`src/rtl/stg_if.sv`:
```
// Instruction-fetch stage: owns the fetch PC, issues imem word reads under a credit limit,
// buffers in-order responses with their PC tags and presents one registered instruction per cycle.
module stg_if #(
  parameter int                   SIZE_ADDR = 8,
  parameter int                   SIZE_DATA = 32,
  parameter logic [SIZE_ADDR-1:0] RESET_PC  = '0,
  parameter int                   DEPTH     = 2,
  parameter int                   MAX_OUT   = 2
) (
  input  logic                 iw_clk,
  input  logic                 iw_rst_n,
  input  logic                 iw_stall,
  input  logic                 iw_flush,
  input  logic                 iw_redirect,
  input  logic [SIZE_ADDR-1:0] iw_redirect_pc,
  output logic                 ow_imem_req,
  output logic [SIZE_ADDR-1:0] ow_imem_addr,
  input  logic                 iw_imem_gnt,
  input  logic                 iw_imem_rvalid,
  input  logic [SIZE_DATA-1:0] iw_imem_rdata,
  output logic                 ow_valid,
  output logic [SIZE_ADDR-1:0] ow_pc,
  output logic [SIZE_DATA-1:0] ow_instr
);

  localparam int CW  = $clog2(MAX_OUT + DEPTH + 1) + 1;
  localparam int TQ  = MAX_OUT;
  localparam int TIW = (TQ > 1) ? $clog2(TQ) : 1;
  localparam int FIW = (DEPTH > 1) ? $clog2(DEPTH) : 1;

  logic [SIZE_ADDR-1:0] pc;
  logic [CW-1:0]        live;
  logic [CW-1:0]        drop;
  logic [CW-1:0]        fifo_cnt;
  logic [SIZE_ADDR-1:0] tag_q      [TQ];
  logic [SIZE_ADDR-1:0] fifo_pc    [DEPTH];
  logic [SIZE_DATA-1:0] fifo_instr [DEPTH];

  logic          grant;
  logic          resp_drop;
  logic          resp_live;
  logic          resp_any;
  logic          take;
  logic          fifo_pop;
  logic          bypass;
  logic          fifo_push;
  logic [CW-1:0] tag_idx;
  logic [CW-1:0] fifo_idx;

  // Credit rule: live requests always have a FIFO slot reserved, so a push never overflows.
  assign ow_imem_req  = iw_rst_n && !iw_redirect
                        && ((live + drop) < CW'(MAX_OUT))
                        && ((live + fifo_cnt) < CW'(DEPTH));
  assign ow_imem_addr = pc;
  assign grant        = ow_imem_req && iw_imem_gnt;

  assign resp_drop = iw_imem_rvalid && (drop != '0);
  assign resp_live = iw_imem_rvalid && (drop == '0) && (live != '0);
  assign resp_any  = iw_imem_rvalid && ((drop != '0) || (live != '0));

  assign take      = !iw_redirect && !iw_flush && !iw_stall;
  assign fifo_pop  = take && (fifo_cnt != '0);
  assign bypass    = take && (fifo_cnt == '0) && resp_live;
  assign fifo_push = resp_live && !bypass && !iw_redirect;

  assign tag_idx  = live - CW'(resp_live);
  assign fifo_idx = fifo_cnt - CW'(fifo_pop);

  always_ff @(posedge iw_clk) begin
    if (!iw_rst_n) begin
      pc       <= RESET_PC;
      live     <= '0;
      drop     <= '0;
      fifo_cnt <= '0;
    end else if (iw_redirect) begin
      // Everything still in flight, including a response landing now, becomes a drop.
      pc       <= iw_redirect_pc;
      drop     <= drop + live - CW'(resp_any);
      live     <= '0;
      fifo_cnt <= '0;
    end else begin
      if (grant)
        pc <= pc + SIZE_ADDR'(1);
      live     <= live + CW'(grant) - CW'(resp_live);
      drop     <= drop - CW'(resp_drop);
      fifo_cnt <= fifo_cnt + CW'(fifo_push) - CW'(fifo_pop);
    end
  end

  always_ff @(posedge iw_clk) begin
    if (resp_live) begin
      for (int i = 0; i < TQ - 1; i++)
        tag_q[i] <= tag_q[i+1];
    end
    if (grant)
      tag_q[TIW'(tag_idx)] <= pc;
  end

  always_ff @(posedge iw_clk) begin
    if (fifo_pop) begin
      for (int i = 0; i < DEPTH - 1; i++) begin
        fifo_pc[i]    <= fifo_pc[i+1];
        fifo_instr[i] <= fifo_instr[i+1];
      end
    end
    if (fifo_push) begin
      fifo_pc[FIW'(fifo_idx)]    <= tag_q[0];
      fifo_instr[FIW'(fifo_idx)] <= iw_imem_rdata;
    end
  end

  always_ff @(posedge iw_clk) begin
    if (!iw_rst_n || iw_redirect || iw_flush) begin
      ow_valid <= 1'b0;
      ow_pc    <= '0;
      ow_instr <= '0;
    end else if (iw_stall) begin
      ow_valid <= ow_valid;
      ow_pc    <= ow_pc;
      ow_instr <= ow_instr;
    end else if (fifo_pop) begin
      ow_valid <= 1'b1;
      ow_pc    <= fifo_pc[0];
      ow_instr <= fifo_instr[0];
    end else if (bypass) begin
      ow_valid <= 1'b1;
      ow_pc    <= tag_q[0];
      ow_instr <= iw_imem_rdata;
    end else begin
      ow_valid <= 1'b0;
      ow_pc    <= '0;
      ow_instr <= '0;
    end
  end

endmodule

```
`config.mk`:
```
export PLATFORM = asap7
export DESIGN_NAME = stg_if
export DESIGN_NICKNAME = d
export VERILOG_FILES = /design/src/rtl/stg_if.sv
export SDC_FILE = /design/constraint.sdc
export NUM_CORES = 1
export LEC_CHECK = 0
export ABC_AREA = 1
export BUFFER_PORTS_ARGS = -buffer_cell BUFx2_ASAP7_75t_R
export CORE_UTILIZATION = 30
export CORNER = BC
export CTS_BUF_LIST = BUFx4_ASAP7_75t_R BUFx8_ASAP7_75t_R
export DETAILED_ROUTE_END_ITERATION = 10
export SKIP_LAST_GASP = 1
export SYNTH_ARGS = -nofsm -noshare
export SYNTH_HDL_FRONTEND = slang
export SYNTH_SLANG_ARGS = --single-unit
```
`constraint.sdc`:
```
# times in ps, capacitances in fF
create_clock -name iw_clk -period 370 [get_ports iw_clk]
set_clock_uncertainty 10 [all_clocks]
set_input_delay 0 -clock iw_clk [delete_from_list [all_inputs] [get_ports iw_clk]]
set_output_delay 0 -clock iw_clk [all_outputs]
set_load 1 [all_outputs]
```
Word-level counts from Yosys, hierarchy flattened
Memory sizes are Yosys's and may differ from the RTL's.
Index checks and enable logic that the tools add are counted.
{ "word_totals": {"register_bits": 61, "ramBits": 96, "inputBits": 47, "word_cells": 71, "mem_count": 3} }
{ "op_classes": {"addsub": 11, "magnitude_cmp": 2, "n_mux": 17, "bitwise_logic": 1, "reduce_logical": 30} }
{ "mem_list": {"columns": ["name", "depth", "word_bits", "rd", "rd_clocked_by_memory_dff", "write_ports", "line", "text"], "rows": [
  ["fifo_instr", 2, 32, 2, 0, 2, "37", "logic [SIZE_DATA-1:0] fifo_instr [DEPTH];"],
  ["fifo_pc", 2, 8, 2, 0, 2, "36", "logic [SIZE_ADDR-1:0] fifo_pc [DEPTH];"],
  ["tag_q", 2, 8, 2, 0, 2, "35", "logic [SIZE_ADDR-1:0] tag_q [TQ];"]
]} }
{ "ops": {"columns": ["op", "n"], "rows": [
  ["$mux 32", 2],
  ["$mux 8", 4],
  ["$sub 4x1->4", 4],
  ["$logic_and 1x1->1", 15],
  ["$reduce_bool 4->1", 3],
  ["$mux 1", 10],
  ["$add 4x1->4", 2],
  ["$add 4x4->4", 2],
  ["$add 8x1->8 const B", 1],
  ["$logic_not 4->1", 2],
  ["$lt 4x2->1 const B", 2],
  ["$logic_not 1->1", 5],
  ["$mux 4", 1],
  ["$logic_or 1x1->1", 3],
  ["$reduce_bool 2->1", 1],
  ["$reduce_or 2->1", 1],
  ["$sub 1x1->1", 2],
  ["$not 1->1", 1]
]} }

Logic depth before layout (Yosys ltp)
{ "depth": {"word_depth": 10, "ltp_mapped": 15} }

Worst setup path after synthesis
Ideal clock, no wire load.
{ "synth_path": {"kind": "register to register", "start": "reg live[1]", "end": "mem tag_q[0][4]", "setup_time_ps": 15.3, "arrival_ps": 297.8, "t_required_ps": 344.7, "slack_ps": 46.8, "stages_incl_launch_ff": 16, "n_path_buf": 2, "period_less_slack_ps": 323.2, "path_cell_list": "DFFHQNx1 > BUFx3 > INVx1 > FAx1 > AND2x2 > NAND2x1 > INVx1 > OAI21x1 > AOI21x1 > NAND3x2 > NOR2x1 > BUFx3 > INVx4 > NAND2x1 > AO21x1 > NAND2x1"} }
{ "synth_rtl": {"columns": ["item", "line", "text"], "rows": [
  ["start, declared", "32", "logic [CW-1:0] live;"],
  ["start signal, assigned", "84", "live <= live + CW'(grant) - CW'(resp_live);"],
  ["end, declared", "35", null]
]} }

Worst setup path in the final report
{ "layout_path": {"start": "reg live[0]", "end": "reg live[1]"} }
{ "layout_between": {"elab_chain_len": 7} }
{ "layout_lines": {"columns": ["item", "line", "text"], "rows": [
  ["$add 4x4->4", "52", "&& ((live + drop) < CW'(MAX_OUT))"],
  ["$lt 4x2->1", "52", null],
  ["$logic_and 1x1->1", "52", null],
  ["$logic_and 1x1->1", "53", "&& ((live + fifo_cnt) < CW'(DEPTH));"],
  ["$logic_and 1x1->1", "55", "assign grant = ow_imem_req && iw_imem_gnt;"],
  ["$add 4x1->4", "84", null],
  ["$sub 4x1->4 (*)", "84", null]
]} }
Every way passes the cells marked *; elsewhere a longest branch is shown, timed or not.
A chain may end at the register's enable or synchronous reset.

==> impl_metrics.env <==
export IMPL_min_period_over_period_pct=92.9
export IMPL_power_ir_vdd_worst_v=0.00345
export IMPL_worstPathMaxFanout=10
export IMPL_post_drt_via_cell_ratio=6.09
export IMPL_grt_max_degree=49
export IMPL_slew_viol_final=0
export IMPL_m4_length_um=180
export IMPL_hpwlAfterDp_um=1610
export IMPL_finalNetCount=1337
export IMPL_route_vias_total=8813
export IMPL_starting_drc_count_in_detailed_routing=124
export IMPL_regToRegEndpoint="live[1]"
export IMPL_num_io_pins=97
export IMPL_internal_power_w=0.00124
export IMPL_vertical_die_dimension_um=22.2
export IMPL_reg2reg_setup_slack_ps=26
export IMPL_core_area_um2=402
export IMPL_slew_limit_headroom_pct=41.7
export IMPL_net_switching_power_w=0.000543
export IMPL_worst_setup_path_start_kind="register"
export IMPL_dpl_worst_slack_ps=30.4
export IMPL_topRoutingLayerUsed="M5"
export IMPL_yosys_register_bits=157
export IMPL_holdPathStages=8
export IMPL_cap_violations=0
export IMPL_synth_main_ff_cell="DFFHQNx1_ASAP7_75t_R"
export IMPL_async_reset_ff_share_pct=0
export IMPL_max_freq_ghz=2.91
export IMPL_setup_slack_ps=26.2
export IMPL_routed_wl_m3_um=1180
export IMPL_clk_latency_ps=61
export IMPL_grt_pass1_wl_um=4090
export IMPL_synthesis_nets=1034
export IMPL_drc_errors=0
export IMPL_final_hold_viol_count=0
export IMPL_detail_route_wl_per_cell_um=1.72
export IMPL_floorplan_rows=74
export IMPL_io_buffers=96
export IMPL_post_synth_top_count_cell="INVx1_ASAP7_75t_R"
export IMPL_netlist_area_leader_share_pct=37.5
export IMPL_powerDensity_nw_per_um2=11900
export IMPL_setup_total_neg_slack_ps=0
export IMPL_initial_utilization_pct=30.4
export IMPL_yosys_synthesis_warning_count=1
export IMPL_numCtsBuffers=17
export IMPL_syn_avg_cell_area_um2=0.124
export IMPL_finalWirelength_um=2490
export IMPL_worstMarginPinSlew_ps=187
export IMPL_timing_hold_worst_start="iw_imem_rdata[7]"
export IMPL_r2r_worst_path_cells=13
export IMPL_insertedDiodeCount=0
export IMPL_cts_tree="built"
export IMPL_hold_path_class="input port to register"
export IMPL_critical_path_required_ps=411
export IMPL_pwr_share_seq_pct=47.0
export IMPL_p_clk_share_pct=27.4
export IMPL_sink_count=157
export IMPL_worst_setup_path_type="register to register"
export IMPL_ant_nets=0
export IMPL_post_synth_num_cell_types=35
export IMPL_syn_instance_count=983
export IMPL_die_area_um2=492
export IMPL_clk_root_buffer_cell="BUFx4_ASAP7_75t_R"
export IMPL_timing_rr_start="live[0]"
export IMPL_grt_setup_unrepaired="false"
export IMPL_detail_route_first_pass_iterations=3
export IMPL_synth_top_cells_by_area="DFFHQNx1_ASAP7_75t_R (37%), NOR2x1_ASAP7_75t_R (9.0%), INVx1_ASAP7_75t_R (6.3%), AOI21x1_ASAP7_75t_R (5.2%), AO21x1_ASAP7_75t_R (5.2%)"
export IMPL_worst_hold_path_endpoint="fifo_instr[0][7]"
export IMPL_number_of_failing_setup_endpoints_in_the_final_timing_report=0
export IMPL_power_combinational_fraction_pct=25.6
export IMPL_clkTransAtPathRegs_ps=15
export IMPL_ctsLongestPathBuffers=2
export IMPL_yosysSeqAreaShare_pct=37.5
export IMPL_dominant_cell_type_by_area_after_synthesis="DFFHQNx1_ASAP7_75t_R"
export IMPL_power_leakage_nw=100
export IMPL_overall_die_width_um=22.2
export IMPL_yosys_top_cells_count="INVx1_ASAP7_75t_R (175), DFFHQNx1_ASAP7_75t_R (157), NOR2x1_ASAP7_75t_R (126)"
export IMPL_cell_area_after_synthesis_um2=122
export IMPL_grt_overflow_total=0
export IMPL_drt_m2_wl_um=1080
export IMPL_grt_pass1_vias=8648
export IMPL_power_w=0.00179
export IMPL_period_minus_slack_ps=344
export IMPL_status="finished clean"
export IMPL_htreeDepth=4
export IMPL_grt_total_usage_pct=6.44
export IMPL_swShare_pct=30.4
export IMPL_post_route_cells_drive_above_1_share_pct=39.4
export IMPL_flow_area_growth_from_synthesis_pct=23.2
export IMPL_finalWeightedCongestion=0.522
export IMPL_critPathCaptureType="register"
export IMPL_worst_ep_arrival_time_ps=384
-- worst max-delay path: stages, from the launching register on --
cell and delay, ps:
DFFHQNx1_ASAP7_75t_R 55, NOR2x1_ASAP7_75t_R 21, FAx1_ASAP7_75t_R 57, AND2x2_ASAP7_75t_R 26
NAND2x1_ASAP7_75t_R 12, INVx1_ASAP7_75t_R 10, OAI21x1_ASAP7_75t_R 8, AOI21x1_ASAP7_75t_R 13
NAND3x2_ASAP7_75t_R 24, NOR2x1_ASAP7_75t_R 18, OAI21x1_ASAP7_75t_R 14, FAx1_ASAP7_75t_R 32
AND3x1_ASAP7_75t_R 20, BUFx2_ASAP7_75t_R 13
-- cell usage in the layout (no fill, tap or decap), types with 5 or more instances in the layout --
cell type / instances
NAND2x2_ASAP7_75t_R: 42
NOR2x1_ASAP7_75t_R: 125
BUFx8_ASAP7_75t_R: 16
AOI21x1_ASAP7_75t_R: 55
XOR2x2_ASAP7_75t_R: 15
NAND2x1_ASAP7_75t_R: 55
OAI21x1_ASAP7_75t_R: 51
BUFx3_ASAP7_75t_R: 10
INVx3_ASAP7_75t_R: 5
AND2x2_ASAP7_75t_R: 15
INVx2_ASAP7_75t_R: 8
AOI22x1_ASAP7_75t_R: 42
OA21x2_ASAP7_75t_R: 48
BUFx6f_ASAP7_75t_R: 6
AND3x1_ASAP7_75t_R: 42
BUFx2_ASAP7_75t_R: 324
INVx4_ASAP7_75t_R: 5
DFFHQNx1_ASAP7_75t_R: 157
INVx1_ASAP7_75t_R: 173
AO21x1_ASAP7_75t_R: 72
-- worst max-delay path by stage --
| stage | start | endpoint | cells past startpoint |
|---|---|---|---|
| detailed placement | live[0] | tag_q[0][2] | 14 |
| global placement | live[0] | tag_q[0][3] | 14 |
| finish | live[0] | live[1] | 13 |
| floorplan | live[1] | tag_q[0][4] | 15 |
| CTS | live[0] | live[1] | 13 |
| global route | live[0] | live[1] | 13 |
-- timing repair --
action	in CTS	in global routing
endpoints found under the hold margin	124	1
resized for setup	0	0
setup buffers	0	0
hold buffers	227	1
-- kinds of logic (layout without fill, tap and decap cells) --
family | Yosys count | in the layout | share of synthesized area (%)
buf+inv | 238 | 553 | 11.2
compound gates | 273 | 273 | 24.8
simple gates | 292 | 292 | 23.4
fa+ha+maj | 4 | 4 | 0.668
xor+xnor | 19 | 19 | 2.49
flops | 157 | 157 | 37.5
-- per-stage QoR --
stage	std cells	hold slack, ps	area, µm²	utilization (%)
after global placement	1187	7.81	130	32.3
after CTS	1445	0.175	150	37.4
after floorplan	983	-6.51	122	-
after global routing	1446	1.10	151	37.4
final	1446	3.67	151	37.4
after detailed placement	1187	7.34	130	32.3
-- power by group through the flow --
stage / logic [W] / clock network, W / registers [W]
3_3_place_gp: 0.000404 / 0 / 0.000863
5_1_grt: 0.000480 / 0.000519 / 0.000844
6_report: 0.000457 / 0.000490 / 0.000840
4_1_cts: 0.000458 / 0.000500 / 0.000841
2_1_floorplan: 0.000370 / 0 / 0.000859
3_5_place_dp: 0.000408 / 0 / 0.000863
-- registers in the layout, summed over array words and instances, names as in the netlist --
register      flops
drop              4
live              4
ow_valid          1
fifo_pc          16
ow_instr         32
ow_imem_addr      8
ow_pc             8
fifo_cnt          4
tag_q            16
fifo_instr       64
-- layout make-up --
| class | instances | area [µm²] |
|---|---|---|
| Multi-Input combinational cell | 588 | 62.9 |
| Timing Repair Buffer | 340 | 25.4 |
| Sequential cell | 157 | 45.8 |
| Clock buffer | 20 | 3.21 |
| Fill cell | 1942 | 252 |
| Inverter | 182 | 8.18 |
| Clock inverter | 11 | 0.860 |
| Tap cell | 148 | 4.32 |
-- routing by layer --
layer | vias to the layer above | global-route usage, %
M7 | - | 0
M6 | 0 | 0
M5 | 0 | 1.46
M4 | 64 | 1.98
M3 | 318 | 12.8
M2 | 4737 | 15.2
M1 | 3694 | -
(Power assumes the default switching activity.)
